## config.mk

```make
export PLATFORM = asap7
export DESIGN_NAME = pipe_stage_skid
export DESIGN_NICKNAME = d
export VERILOG_FILES = /design/src/rtl/pipe_stage_skid_pkg.sv /design/src/rtl/pipe_stage_skid_sat_counter.sv /design/src/rtl/pipe_stage_skid.sv
export SDC_FILE = /design/constraint.sdc
export NUM_CORES = 1
export LEC_CHECK = 0
export ABC_AREA = 0
export BUFFER_PORTS_ARGS = -buffer_cell BUFx2_ASAP7_75t_R
export CAP_MARGIN = 5
export CORE_ASPECT_RATIO = 1.1
export CORE_MARGIN = 2
export CORE_UTILIZATION = 55
export CORNER = WC
export CTS_BUF_LIST = BUFx8_ASAP7_75t_R BUFx16f_ASAP7_75t_R
export CTS_CLUSTER_DIAMETER = 10
export DETAILED_ROUTE_END_ITERATION = 10
export GPL_TIMING_DRIVEN = 0
export PLACE_DENSITY_LB_ADDON = 0.05
export SKIP_LAST_GASP = 1
export SLEW_MARGIN = 15
export SYNTH_ARGS = -nofsm -noshare
export SYNTH_HDL_FRONTEND = slang
export SYNTH_SLANG_ARGS = --single-unit
```

## constraint.sdc

```tcl
# times in ps, capacitances in fF
create_clock -name clk -period 720 [get_ports clk]
set_clock_uncertainty 5 [all_clocks]
set_input_delay 36 -clock clk [delete_from_list [all_inputs] [get_ports clk]]
set_output_delay 36 -clock clk [all_outputs]
set_load 0.5 [all_outputs]
```

## src/rtl/pipe_stage_skid_pkg.sv

```systemverilog
// Shared types and default widths for the skid-buffered pipeline stage.
package pipe_pkg;

  typedef enum logic [1:0] {
    EMPTY = 2'd0,
    ONE   = 2'd1,
    TWO   = 2'd2
  } pipe_state_t;

  localparam int DEF_DATA_W = 32;
  localparam int DEF_RD_W   = 5;
  localparam int DEF_CNT_W  = 32;

  typedef struct packed {
    logic [DEF_RD_W-1:0] rd;
    logic                reg_write;
  } wb_sideband_t;

endpackage

```

## src/rtl/pipe_stage_skid_sat_counter.sv

```systemverilog
// Saturating up-counter with increment enable; sticks at all-ones.
module pipe_sat_counter #(
  parameter int CNT_W = 32
) (
  input  logic             clk,
  input  logic             rst,
  input  logic             inc,
  output logic [CNT_W-1:0] cnt
);

  function automatic logic [CNT_W-1:0] sat_inc(input logic [CNT_W-1:0] v);
    return (v == {CNT_W{1'b1}}) ? v : v + 1'b1;
  endfunction

  always_ff @(posedge clk) begin
    if (!rst) begin
      cnt <= '0;
    end else if (inc) begin
      cnt <= sat_inc(cnt);
    end
  end

endmodule

```

## src/rtl/pipe_stage_skid.sv

```systemverilog
// Pipeline stage with valid/ready handshake and 2-entry skid buffer.
// Define PIPE_STAGE_PERF_EN to build the stall/bubble performance counters.
module pipe_stage_skid
  import pipe_pkg::*;
#(
  parameter int DATA_W = DEF_DATA_W,
  parameter int RD_W   = DEF_RD_W,
  parameter int CNT_W  = DEF_CNT_W
) (
  input  logic              clk,
  input  logic              rst,
  input  logic              flush,
  input  logic              in_valid,
  output logic              in_ready,
  input  logic [DATA_W-1:0] in_data,
  input  logic [RD_W-1:0]   in_rd,
  input  logic              in_reg_write,
  output logic              out_valid,
  input  logic              out_ready,
  output logic [DATA_W-1:0] out_data,
  output logic [RD_W-1:0]   out_rd,
  output logic              out_reg_write,
  output logic [CNT_W-1:0]  stall_cnt,
  output logic [CNT_W-1:0]  bubble_cnt
);

  pipe_state_t state_q, state_d;

  // p0 = main register (drives out_*), p1 = skid register
  logic              vld_p0, vld_p1;
  logic [DATA_W-1:0] data_p0, data_p1;
  logic [RD_W-1:0]   rd_p0, rd_p1;
  logic              we_p0, we_p1;

  logic accept, pop;
  logic load_main, load_skid, move_skid;

  // in_ready is the inverted skid valid flop: no path from out_ready
  assign in_ready = ~vld_p1;
  assign accept   = in_valid & in_ready;
  assign pop      = vld_p0 & out_ready;

  always_comb begin
    state_d   = state_q;
    load_main = 1'b0;
    load_skid = 1'b0;
    move_skid = 1'b0;
    if (flush) begin
      state_d = EMPTY;
    end else begin
      case (state_q)
        EMPTY: begin
          if (accept) begin
            state_d   = ONE;
            load_main = 1'b1;
          end
        end
        ONE: begin
          if (accept && pop) begin
            load_main = 1'b1;
          end else if (pop) begin
            state_d = EMPTY;
          end else if (accept) begin
            state_d   = TWO;
            load_skid = 1'b1;
          end
        end
        TWO: begin
          if (pop) begin
            state_d   = ONE;
            move_skid = 1'b1;
          end
        end
        default: state_d = EMPTY;
      endcase
    end
  end

  always_ff @(posedge clk) begin
    if (!rst) begin
      state_q <= EMPTY;
      vld_p0  <= 1'b0;
      vld_p1  <= 1'b0;
    end else begin
      state_q <= state_d;
      vld_p0  <= (state_d != EMPTY);
      vld_p1  <= (state_d == TWO);
    end
  end

  // Main register: loads from input or from skid; fields survive flush
  always_ff @(posedge clk) begin
    if (!rst) begin
      data_p0 <= '0;
      rd_p0   <= '0;
      we_p0   <= 1'b0;
    end else if (load_main) begin
      data_p0 <= in_data;
      rd_p0   <= in_rd;
      we_p0   <= in_reg_write;
    end else if (move_skid) begin
      data_p0 <= data_p1;
      rd_p0   <= rd_p1;
      we_p0   <= we_p1;
    end
  end

  always_ff @(posedge clk) begin
    if (load_skid) begin
      data_p1 <= in_data;
      rd_p1   <= in_rd;
      we_p1   <= in_reg_write;
    end
  end

  assign out_valid     = vld_p0;
  assign out_data      = data_p0;
  assign out_rd        = rd_p0;
  assign out_reg_write = we_p0 & vld_p0;

`ifdef PIPE_STAGE_PERF_EN
  pipe_sat_counter #(.CNT_W(CNT_W)) u_stall_cnt (
    .clk (clk),
    .rst (rst),
    .inc (vld_p0 & ~out_ready),
    .cnt (stall_cnt)
  );

  pipe_sat_counter #(.CNT_W(CNT_W)) u_bubble_cnt (
    .clk (clk),
    .rst (rst),
    .inc (~vld_p0),
    .cnt (bubble_cnt)
  );
`else
  assign stall_cnt  = '0;
  assign bubble_cnt = '0;
`endif

endmodule

```

## asap7_excerpts/config.mk

```make
# Some lines of asap7/config.mk
# A value set with ?= is a default, which the design's own settings replace.
export DONT_USE_CELLS          = *x1p*_ASAP7* *xp*_ASAP7*
export DONT_USE_CELLS          += SDF* ICG*
export MIN_ROUTING_LAYER       ?= M2
export MIN_CLK_ROUTING_LAYER   ?= M4
export MAX_ROUTING_LAYER       ?= M7
```

## asap7_excerpts/tech.lef

```lef
# Some lines of asap7/lef/asap7_tech_1x_201209.lef
LAYER M1
  TYPE ROUTING ;
  DIRECTION VERTICAL ;
  PITCH 0.036 ;
  WIDTH 0.018 ;
END M1
LAYER M2
  TYPE ROUTING ;
  DIRECTION HORIZONTAL ;
  WIDTH 0.018 ;
  PITCH 0.045 0.036 ;
END M2
LAYER M3
  TYPE ROUTING ;
  DIRECTION VERTICAL ;
  PITCH 0.036 ;
  WIDTH 0.018 ;
END M3
LAYER M4
  TYPE ROUTING ;
  DIRECTION HORIZONTAL ;
  PITCH 0.048 ;
  WIDTH 0.024 ;
END M4
LAYER M5
  TYPE ROUTING ;
  DIRECTION VERTICAL ;
  PITCH 0.048 ;
  WIDTH 0.024 ;
END M5
LAYER M6
  TYPE ROUTING ;
  DIRECTION HORIZONTAL ;
  PITCH 0.064 ;
  WIDTH 0.032 ;
END M6
LAYER M7
  TYPE ROUTING ;
  DIRECTION VERTICAL ;
  PITCH 0.064 ;
  WIDTH 0.032 ;
  TYPE ROUTING ;
  DIRECTION VERTICAL ;
END M7
# Some lines of asap7/lef/asap7sc7p5t_28_R_1x_220121a.lef
SITE asap7sc7p5t
  CLASS CORE ;
  SIZE 0.054 BY 0.270 ;
END asap7sc7p5t
```

## asap7_excerpts/setRC.tcl

```tcl
# Some lines of asap7/setRC.tcl
# Resistance in kohm and capacitance in fF, per um of wire. Final timing uses extracted values instead.
set_layer_rc -layer M2 -resistance 4.62311E-02 -capacitance 1.84542E-01
set_layer_rc -layer M3 -resistance 3.63251E-02 -capacitance 1.53955E-01
set_layer_rc -layer M4 -resistance 2.03083E-02 -capacitance 1.89434E-01
set_layer_rc -layer M5 -resistance 1.93005E-02 -capacitance 1.71593E-01
set_layer_rc -layer M6 -resistance 1.18619E-02 -capacitance 1.76146E-01
set_layer_rc -layer M7 -resistance 1.25311E-02 -capacitance 1.47030E-01
set_wire_rc -signal -resistance 3.23151E-02 -capacitance 1.73323E-01
set_wire_rc -clock -resistance 5.13971E-02 -capacitance 1.44549E-01
```

## asap7_excerpts/cells.lib

```liberty
/* Parts of the Liberty data used for synthesis and timing (excerpt, values as in the source). It
   holds, for a selection of cell families, the type with the most instances after synthesis of run
   1. It also covers part of the worst setup path after synthesis of run 1. Some of that path's arcs
   have their delay table, with only the index points near the path's slews and loads. Where several
   tables fit an arc's edges, the slowest sets its delay; tables that set no delay on this path are
   left out. The other tables are samples, cut to their first index points. Units and nominal
   conditions, the same in each file, are given once. Other cells, attributes and tables are
   omitted. */
/* asap7/lib/NLDM/asap7sc7p5t_INVBUF_RVT_SS_nldm_220122.lib.gz */
library (asap7sc7p5t_INVBUF_RVT_SS_nldm_211120) {
  delay_model : table_lookup;
  capacitive_load_unit (1,ff);
  leakage_power_unit : "1pW";
  time_unit : "1ps";
  voltage_unit : "1V";
  nom_temperature : 100;
  nom_voltage : 0.63;
  operating_conditions (PVT_0P63V_100C) {
    process : 1;
    temperature : 100;
    voltage : 0.63;
  }
  lu_table_template (delay_template_7x7_x1) {
    variable_1 : input_net_transition;
    variable_2 : total_output_net_capacitance;
  }
  cell (BUFx2_ASAP7_75t_R) {
    area : 0.0729;
    leakage_power () {
      value : 1885.9;
    }
    pin (Y) {
      direction : output;
      function : "A";
      max_capacitance : 92.16;
      timing () {
        related_pin : "A";
        timing_sense : positive_unate;
        timing_type : combinational;
        cell_rise (delay_template_7x7_x1) {
          index_1 ("20, 40");
          index_2 ("2.88, 5.76");
          values ( \
            "35.1704, 44.8399", \
            "41.9959, 51.6744" \
          );
        }
      }
    }
    pin (A) {
      direction : input;
      capacitance : 0.5065;
      rise_capacitance : 0.5065;
      fall_capacitance : 0.506375;
    }
  }
  cell (INVx1_ASAP7_75t_R) {
    area : 0.04374;
    leakage_power () {
      value : 707.158;
    }
    pin (Y) {
      direction : output;
      function : "!A";
      max_capacitance : 46.08;
    }
    pin (A) {
      direction : input;
      capacitance : 0.578766;
      rise_capacitance : 0.578766;
      fall_capacitance : 0.578112;
    }
  }
}
/* asap7/lib/NLDM/asap7sc7p5t_OA_RVT_SS_nldm_211120.lib.gz */
library (asap7sc7p5t_OA_RVT_SS_nldm_211120) {
  lu_table_template (delay_template_7x7_x1) {
    variable_1 : input_net_transition;
    variable_2 : total_output_net_capacitance;
  }
  cell (OA211x2_ASAP7_75t_R) {
    area : 0.11664;
    pin (Y) {
      direction : output;
      function : "(A1 * B * C) + (A2 * B * C)";
      max_capacitance : 92.16;
      timing () {
        related_pin : "B";
        timing_sense : positive_unate;
        timing_type : combinational;
        when : "(A1 * !A2 * C)";
        cell_rise (delay_template_7x7_x1) {
          index_1 ("10, 20, 40, 80");
          index_2 ("1.44, 2.88");
          values ( \
            "40.259, 46.7814", \
            "42.9015, 49.4173", \
            "48.0849, 54.5806", \
            "56.939, 63.5229" \
          );
        }
      }
    }
    pin (A1) {
      direction : input;
      capacitance : 0.452518;
      rise_capacitance : 0.450054;
      fall_capacitance : 0.452518;
    }
    pin (A2) {
      direction : input;
      capacitance : 0.481403;
      rise_capacitance : 0.481403;
      fall_capacitance : 0.480953;
    }
    pin (B) {
      direction : input;
      capacitance : 0.364942;
      rise_capacitance : 0.364942;
      fall_capacitance : 0.359935;
    }
    pin (C) {
      direction : input;
      capacitance : 0.375156;
      rise_capacitance : 0.375156;
      fall_capacitance : 0.368269;
    }
  }
}
/* asap7/lib/NLDM/asap7sc7p5t_SEQ_RVT_SS_nldm_220123.lib */
library (asap7sc7p5t_SEQ_RVT_SS_nldm_220123) {
  lu_table_template (delay_template_7x7) {
    variable_1 : input_net_transition;
    variable_2 : total_output_net_capacitance;
  }
  cell (DFFHQNx1_ASAP7_75t_R) {
    area : 0.2916;
    pin (QN) {
      direction : output;
      function : "IQN";
      max_capacitance : 46.08;
      timing () {
        related_pin : "CLK";
        timing_sense : non_unate;
        timing_type : rising_edge;
        cell_fall (delay_template_7x7) {
          index_1 ("5, 10");
          index_2 ("2.88, 5.76, 11.52");
          values ( \
            "90.3294, 109.369, 140.568", \
            "92.1511, 111.196, 142.39" \
          );
        }
      }
    }
    pin (CLK) {
      direction : input;
      capacitance : 0.446638;
      rise_capacitance : 0.446567;
      fall_capacitance : 0.446638;
    }
    pin (D) {
      direction : input;
      capacitance : 0.524726;
      rise_capacitance : 0.524726;
      fall_capacitance : 0.518657;
    }
    ff (IQN,IQNN) {
      clocked_on : "CLK";
      next_state : "!D";
    }
  }
}
/* asap7/lib/NLDM/asap7sc7p5t_SIMPLE_RVT_SS_nldm_211120.lib.gz */
library (asap7sc7p5t_SIMPLE_RVT_SS_nldm_211120) {
  lu_table_template (delay_template_7x7_x1) {
    variable_1 : input_net_transition;
    variable_2 : total_output_net_capacitance;
  }
  power_lut_template (power_template_7x7_x1) {
    variable_1 : input_transition_time;
    variable_2 : total_output_net_capacitance;
  }
  cell (AND3x1_ASAP7_75t_R) {
    area : 0.08748;
    leakage_power () {
      value : 1507.8;
    }
    pin (Y) {
      direction : output;
      function : "(A * B * C)";
      max_capacitance : 46.08;
      internal_power () {
        related_pin : "C";
        rise_power (power_template_7x7_x1) {
          index_1 ("5, 10");
          index_2 ("0.72, 1.44");
          values ( \
            "0.080771, 0.0837725", \
            "0.0788434, 0.0817782" \
          );
        }
      }
    }
    pin (A) {
      direction : input;
      capacitance : 0.548668;
      rise_capacitance : 0.547046;
      fall_capacitance : 0.548668;
    }
    pin (B) {
      direction : input;
      capacitance : 0.511133;
      rise_capacitance : 0.511133;
      fall_capacitance : 0.501984;
    }
    pin (C) {
      direction : input;
      capacitance : 0.510343;
      rise_capacitance : 0.510343;
      fall_capacitance : 0.499426;
    }
  }
  cell (NAND2x1_ASAP7_75t_R) {
    area : 0.08748;
    pin (Y) {
      direction : output;
      function : "(!A) + (!B)";
      max_capacitance : 46.08;
      timing () {
        related_pin : "B";
        timing_sense : negative_unate;
        timing_type : combinational;
        cell_rise (delay_template_7x7_x1) {
          index_1 ("40, 80, 160");
          index_2 ("0.72, 1.44, 2.88");
          values ( \
            "23.1055, 29.3877, 39.2225", \
            "30.7731, 39.3122, 52.6255", \
            "41.2719, 53.0757, 71.5333" \
          );
        }
      }
    }
    pin (A) {
      direction : input;
      capacitance : 0.924899;
      rise_capacitance : 0.924899;
      fall_capacitance : 0.89242;
    }
    pin (B) {
      direction : input;
      capacitance : 0.924444;
      rise_capacitance : 0.924352;
      fall_capacitance : 0.924444;
    }
  }
  cell (NOR2x1_ASAP7_75t_R) {
    area : 0.08748;
    pin (Y) {
      direction : output;
      function : "(!A * !B)";
      max_capacitance : 46.08;
      timing () {
        related_pin : "B";
        timing_sense : negative_unate;
        timing_type : combinational;
        cell_fall (delay_template_7x7_x1) {
          index_1 ("40, 80");
          index_2 ("1.44, 2.88, 5.76, 11.52");
          values ( \
            "25.8017, 33.9297, 48.0459, 75.9674", \
            "35.2207, 46.3748, 63.4005, 91.3216" \
          );
        }
      }
    }
    pin (A) {
      direction : input;
      capacitance : 0.940205;
      rise_capacitance : 0.913092;
      fall_capacitance : 0.940205;
    }
    pin (B) {
      direction : input;
      capacitance : 0.955654;
      rise_capacitance : 0.955654;
      fall_capacitance : 0.953931;
    }
  }
}
```

== Use of the excerpt's cells after synthesis of run 1 ==
{| class="wikitable"
|+ Cells by type
! cell type !! number !! total area (um^2)
|-
| BUFx2 || 95 || 6.926
|-
| AND3x1 || 80 || 6.998
|-
| INVx1 || 80 || 3.499
|-
| DFFHQNx1 || 79 || 23.036
|-
| NAND2x1 || 41 || 3.587
|-
| OA211x2 || 38 || 4.432
|-
| NOR2x1 || 2 || 0.175
|-
| types not in the excerpt (13) || 94 || 8.996
|-
| total || 509 || 57.649
|}

== Slew, load and delay along the worst setup path after synthesis of run 1 ==
Ideal clock, no wire load.

* Kind: reg2reg
* Clock arrival at the launching flip-flop: 0.0 ps

{| class="wikitable"
|+ Arcs
! cell type !! pins !! transitions !! input transition (ps) !! fanout !! load capacitance (fF) !! cell delay (ps) !! output arrival (ps)
|-
| DFFHQNx1 || CLK -> QN || rise -> fall || 0.0 || 6 || 3.87 || 95.0 || 95.0
|-
| NAND2x1 || A -> Y || fall -> rise || 64.1 || 4 || 3.50 || 54.7 || 149.8
|-
| NOR2x1 || B -> Y || rise -> fall || 69.0 || 5 || 2.95 || 43.3 || 193.1
|-
| NAND2x1 || B -> Y || fall -> rise || 45.3 || 2 || 1.01 || 26.8 || 219.9
|-
| BUFx2 || A -> Y || rise -> rise || 30.6 || 10 || 3.94 || 42.4 || 262.3
|-
| BUFx2 || A -> Y || rise -> rise || 34.0 || 10 || 3.65 || 42.5 || 304.8
|-
| OA211x2 || B -> Y || rise -> rise || 32.0 || 1 || 0.51 || 41.8 || 346.6
|-
| OA21x2 || A1 -> Y || rise -> rise || 16.2 || 1 || 0.52 || 30.2 || 376.8
|}

* Data arrival time: 376.8 ps
* Required time: 686.7 ps
* Slack: 309.9 ps

==> qor.yml, run 1 <==
floorplan:
  start_util_pct: 56.6
  fp.dieW_um: 13.8
  die_y_um: 14.7
  num_io_pins: 147
  coreArea_sq_um: 102
  dieArea_sq_um: 203
  rows: 39
placed_design:
  dpl.cell_count: 732
  io_buffers: 82
  place.gp.congestion: 0.531
  dp_hpwl_um: 1050
worst_setup_path:
  crit_type: "reg2reg"
  endpoint: "out_data[27]$_SDFFE_PN0P_"
  rrSetupSlack_ps: 261
  startpoint_type: "flop"
  slowest_delay_ps: 109
  slowest_stage: "DFFHQNx1"
  worstPathRequired_ps: 772
  path_cells: "NAND2x1 -> NOR2x1 -> NAND2x1 -> BUFx2 -> BUFx2 -> OA211x2 -> OA21x2"
  crit_fanout: 10
  r2r_end: "out_data[27]$_SDFFE_PN0P_"
  rr_worst_depth: 7
  crit_path_end_kind: "flop"
  r2r-start: "state_q[1]$_SDFF_PN0_"
  critPathLaunch: "state_q[1]$_SDFF_PN0_"
  worstPathArrival_ps: 511
synthesis:
  synth.top_cell.area_share_pct: 40.0
  ys_ff_latch: 79
  netlist_instances: 509
  synth.distinct_cells: 20
  ys.warnings.count: 1
  netlist_area_sq_um: 57.6
  ys_seq_area_share_pct: 40.0
  synth_area_leader_cell: "DFFHQNx1"
  synthTopCellsByArea: "DFFHQNx1 (40%), AND3x1 (12%), BUFx2 (12%), OA211x2 (7.7%), OA21x2 (6.7%)"
  avgSynthCellArea_sq_um: 0.113
timing:
  max_freq_mhz: 2180
  drv_slew: 0
  min_period_ps: 459
  slew_headroom_pct: 71.2
  post-route-period-util_pct: 63.8
  setup_viol: 0
  hold_viol_final: 0
  worst_pin_slew_ps: 92.2
  setup_tns_ps: 0
  rsz0062_at_grt: "no"
min_path:
  hp-class: "in2reg"
  worstHoldStart: "out_ready"
cts:
  cts.clk_slew.worst_paths_ps: 23
  cts_htree_levels: 3
  cts_buffers: 9
  clk_latency_ps: 76
  clkSinkCount: 79
  max-clock-path-buffers: 2
  ctsResizeCount: 0
  cts_tree: "done"
  postCtsHoldBufs: 0
  post-cts-setup-buffer-count: 0
  clock-root-buffer: "BUFx8"
global_routing:
  overflow: 0
  grt_pass1_wl_um: 2140
  grt_start_max_net_pins: 12
  grt_pass1_vias: 4249
  grt_use_total_pct: 8.15
flow_run:
  drv_cap: 0
power:
  cellLeakagePower_uw: 0.994
  power.total_uw: 266
  power.density_nw_per_um2: 3750
  vdd_drop_max_mv: 1.58
layout:
  layout_common_cells: "BUFx2 (177), INVx1 (85), AND3x1 (80)"
  fin_cells: 748
  multi_input_area_sq_um: 23.4
  register_area_sq_um: 23.0
  finish.net_count: 708
  area_growth_pct: 22.8
  fill_cells: 594
  drive_above_1_share_pct: 40.7
  final_common_cell: "BUFx2"
  antennaDiodeCount: 0
  final_core_util_pct: 69.6
routing:
  drtIter0Drc: 80
  firstDrtPassIters: 4
  vias_per_cell: 5.98
  wl_per_cell_um: 1.83
  via_count: 4470
  wl_um: 1370
  drcViolationCount: 0
  ant_nets: 0
outcome:
  status: "completed"
## critical path, delay by kind of cell (launching register included)
kind	cells	cell delay [ps]
AO/OA/AOI/OAI	2	79
AND/OR/NAND/NOR	3	141
flip-flops	1	109
buffers and inverters	2	104
## synthesized netlist by cell type (all sizes together)
cell type and number:
TIELO 1, AO221 1, NAND2 41, DFFHQN 79, AND2 1, INV 81
AO32 1, AND3 80, NOR2 2, OR5 1, OR2 1, OAI21 2
OR3 1, OA211 38, OA21 38, BUF 101, AO21 40
## through the flow
stage / hold slack (ps) / instance area, sq um / setup WS (ps)
after floorplan: 50.6 / 60.4 / 310
after global placement: 83.8 / 68.7 / 266
after detailed placement: 85.2 / 68.7 / 262
after CTS: 1.92 / 70.8 / 263
after global routing: 1.75 / 70.8 / 237
final: 2.47 / 70.8 / 261
## sequential cells by signal, summed over array words and instances (netlist names)
| register | count |
|---|---|
| data_p1 | 32 |
| out_data | 32 |
| out_rd | 5 |
| out_valid | 1 |
| rd_p1 | 5 |
| state_q | 2 |
| we_p0 | 1 |
| we_p1 | 1 |
## area by class of cell
class,instances,share of cell area (%)
multi-input combinational,247,33.1
sequential,79,32.5
buffer,101,10.7
timing repair buffer,82,8.44
inverter,81,5.02
tie,64,3.95
tap,78,3.21
clock buffer,11,2.72
clock inverter,5,0.309
## kinds of logic after synthesis
family	count (synthesis)	synth area share, %
AND/OR/NAND/NOR	127	19.3
AO/OA/AOI/OAI	120	21.3
flip-flops	79	40.0
other	1	0.0759
buffers and inverters	182	19.3
## worst min-delay path by stage
stage / to / slack [ps] / depth (start not counted)
detailed placement: state_q[1]$_SDFF_PN0_ / 85 / 3
finish: state_q[1]$_SDFF_PN0_ / 2 / 3
global placement: state_q[1]$_SDFF_PN0_ / 84 / 3
CTS: state_q[1]$_SDFF_PN0_ / 2 / 3
floorplan: state_q[1]$_SDFF_PN0_ / 51 / 2
global route: state_q[1]$_SDFF_PN0_ / 2 / 3
## metal layers
layer  wire (um)  GRT usage [%]  up-vias  share of wire, %
M1             -              -     1841                 -
M2           468           16.2     2182                34
M3           631           16.0      352                46
M4           172           4.12       95                13
M5            95           3.57        0               6.9
M6             0              0        0                 0
M7             0              0        -                 0
## report_power, final
| part | switching [uW] | leakage (uW) | internal, uW |
|---|---|---|---|
| sequential | 5.58 | 0.219 | 131 |
| clock | 33.7 | 0.0381 | 41.4 |
| combinational | 24.8 | 0.737 | 28.2 |
(Power assumes the default switching activity.)
==> run 2: changes to the inputs <==
Settings changed: ABC_AREA 0 to 1, CORE_UTILIZATION 55 to 54.
Clock period 720 ps to 440 ps, I/O delays scaled along.
==> qor.yml, run 2 <==
outcome:
  status: "completed"  # unchanged
layout:
  final_core_util_pct: 68.8  # was 69.6%
  layout_common_cells: "BUFx2 (207), INVx1 (84), AOI21x1 (79), DFFHQNx1 (79), TIELOx1 (64)"  # was BUFx2 (177), INVx1 (85), AND3x1 (80)
  antennaDiodeCount: 0  # unchanged
  final_common_cell: "BUFx2"  # unchanged
  area_growth_pct: 22.8  # about the same
  finish.net_count: 792  # was 708
  drive_above_1_share_pct: 37.8  # was 40.7%
global_routing:
  overflow: 0  # unchanged
  grt_pass1_wl_um: 2420  # was 2140 um
  grt_use_total_pct: 7.70  # was 8.15%
  grt_pass1_vias: 4785  # was 4249
  grt_start_max_net_pins: 12  # unchanged
worst_setup_path:
  worstPathRequired_ps: 490  # was 772 ps
  crit_fanout: 10  # unchanged
  worstPathArrival_ps: 464  # was 511 ps
  crit_path_end_kind: "flop"  # unchanged
  startpoint_type: "flop"  # unchanged
  r2r-start: "out_valid$_SDFF_PN0_"  # was state_q[1]$_SDFF_PN0_
  critPathLaunch: "out_valid$_SDFF_PN0_"  # was state_q[1]$_SDFF_PN0_
  crit_type: "reg2reg"  # unchanged
timing:
  drv_slew: 0  # unchanged
  min_period_ps: 414  # was 459 ps
  setup_tns_ps: 0  # unchanged
  setup_viol: 0  # unchanged
  max_freq_mhz: 2410  # was 2180 MHz
  worst_pin_slew_ps: 118  # was 92.2 ps
  worst_slack_ps: 25.9  # was 261 ps
  rsz0062_at_grt: "no"  # unchanged
  slew_headroom_pct: 63.2  # was 71.2%
  post-route-period-util_pct: 94.1  # was 63.8%
  hold_viol_final: 0  # unchanged
routing:
  wl_per_cell_um: 1.82  # was 1.83 um
  via_count: 5003  # was 4470
  ant_nets: 0  # unchanged
  firstDrtPassIters: 2  # was 4
  vias_per_cell: 5.96  # was 5.98
  drtIter0Drc: 40  # was 80
  wl_um: 1520  # was 1370 um
  drcViolationCount: 0  # unchanged
placed_design:
  io_buffers: 82  # unchanged
  dp_hpwl_um: 1180  # was 1050 um
  place.gp.congestion: 0.549  # was 0.531
  dpl_worst_slack_ps: 31.3  # was 262 ps
floorplan:
  dieArea_sq_um: 237  # was 203 sq um
  rows: 43  # was 39
  fp.dieW_um: 14.9  # was 13.8 um
  die_y_um: 16.0  # was 14.7 um
  coreArea_sq_um: 125  # was 102 sq um
  start_util_pct: 56.0  # was 56.6%
  num_io_pins: 147  # unchanged
power:
  power.density_nw_per_um2: 5690  # was 3750 nW/um^2
  cellLeakagePower_uw: 1.02  # was 0.994 uW
  vdd_drop_max_mv: 4.42  # was 1.58 mV
cts:
  cts.clk_slew.worst_paths_ps: 24  # was 23 ps
  ctsResizeCount: 0  # unchanged
  max-clock-path-buffers: 2  # unchanged
  clock-root-buffer: "BUFx8"  # unchanged
  cts_buffers: 9  # unchanged
  clk_latency_ps: 77  # was 76 ps
  clkSinkCount: 79  # unchanged
  cts_tree: "done"  # unchanged
  cts_htree_levels: 3  # unchanged
synthesis:
  synth.distinct_cells: 19  # was 20
  ys_ff_latch: 79  # unchanged
  yosysMostFrequentCell: "BUFx2"  # unchanged
  synth.top_cell.area_share_pct: 32.8  # was 40.0%
  netlist_instances: 555  # was 509
  synth_ff_type: "DFFHQNx1"  # unchanged
  ys.warnings.count: 1  # unchanged
  synthArstFlopShare_pct: 0  # unchanged
  ys_top_cells_by_count: "BUFx2 (87), INVx1 (80), AOI21x1 (79), DFFHQNx1 (79), NAND2x1 (41)"  # was BUFx2 (95), AND3x1 (80), INVx1 (80), DFFHQNx1 (79), NAND2x1 (41)
  synth_area_leader_cell: "DFFHQNx1"  # unchanged
  ys_seq_area_share_pct: 32.8  # was 40.0%
  netlist_area_sq_um: 70.3  # was 57.6 sq um
  avgSynthCellArea_sq_um: 0.127  # was 0.113 sq um
  synthTopCellsByArea: "DFFHQNx1 (33%), AOI21x1 (13%), BUFx2 (9.0%), NAND3x1 (8.9%), NOR3x1 (8.7%)"  # was DFFHQNx1 (40%), AND3x1 (12%), BUFx2 (12%), OA211x2 (7.7%), OA21x2 (6.7%)
flow_run:
  drv_cap: 0  # unchanged
min_path:
  worstHoldStart: "in_data[31]"  # was out_ready
  hp-class: "in2reg"  # unchanged
-- run 2: final cells by class --
cell class	instances	area, sq um
plain buffers	105	8.30
clock buffers	10	1.75
clock inverters	5	0.233
fillers	680	39.1
inverters	83	3.67
multi-input cells	287	35.2
flip-flops and latches	79	23.0
well taps	86	2.51
tie cells	64	2.80
repair buffers	120	8.75
-- run 2: cells by family (layout without fill, tap and decap cells) --
kind of cell           after synthesis  after routing  synth area share, %
AOI/OAI and AO/OA                  159            159                 25.6
buffers and inverters              188            323                 17.0
other                                1             64               0.0623
DFF                                 79             79                 32.8
and+or+nand+nor                    128            128                 24.5
-- run 2: metrics by stage --
step | std cells | total power, uW | instance area, sq um | hold slack (ps)
finish | 839 | 491 | 86.3 | 3.95
CTS | 839 | 492 | 86.3 | 3.23
global route | 839 | 508 | 86.3 | 1.04
floorplan | 618 | 349 | 73.0 | 34.1
detailed placement | 786 | 373 | 81.5 | 61.9
global placement | 786 | 370 | 81.5 | 61.7
-- run 2: repair_timing --
action                    in CTS  in global routing
hold endpoints to repair      38                  0
hold buffers                  38                  0
setup buffers                  0                  0
-- run 2: worst max-delay path, cell delays in order (launching register included) --
cell	delay (ps)
DFFHQNx1	107
NOR2x1	52
NAND2x2	35
BUFx5	55
BUFx2	82
NAND3x1	31
AOI21x1	23
-- run 2: final timing paths --
path	to	slack, ps	cells past startpoint
worst max-delay path	out_rd[3]$_SDFFE_PN0P_	26	6
worst max register to register	out_rd[3]$_SDFFE_PN0P_	26	6
worst min register to register	data_p1[12]$_DFFE_PP_	96	2
worst min-delay path	data_p1[31]$_DFFE_PP_	4	3
-- run 2: power breakdown --
part | internal (uW) | total, uW | switching (uW)
clock | 62.0 | 119 | 56.5
combinational | 71.6 | 138 | 65.7
sequential | 213 | 234 | 20.9
total | 347 | 491 | 143
-- run 2: routing by layer --
| layer | wire (um) | vias up | GRT usage (%) |
|---|---|---|---|
| M1 | - | 2038 | - |
| M2 | 565 | 2612 | 15.6 |
| M3 | 734 | 262 | 15.1 |
| M4 | 135 | 91 | 3.58 |
| M5 | 88 | 0 | 3.39 |
| M6 | 0 | 0 | 0 |
| M7 | 0 | - | 0 |
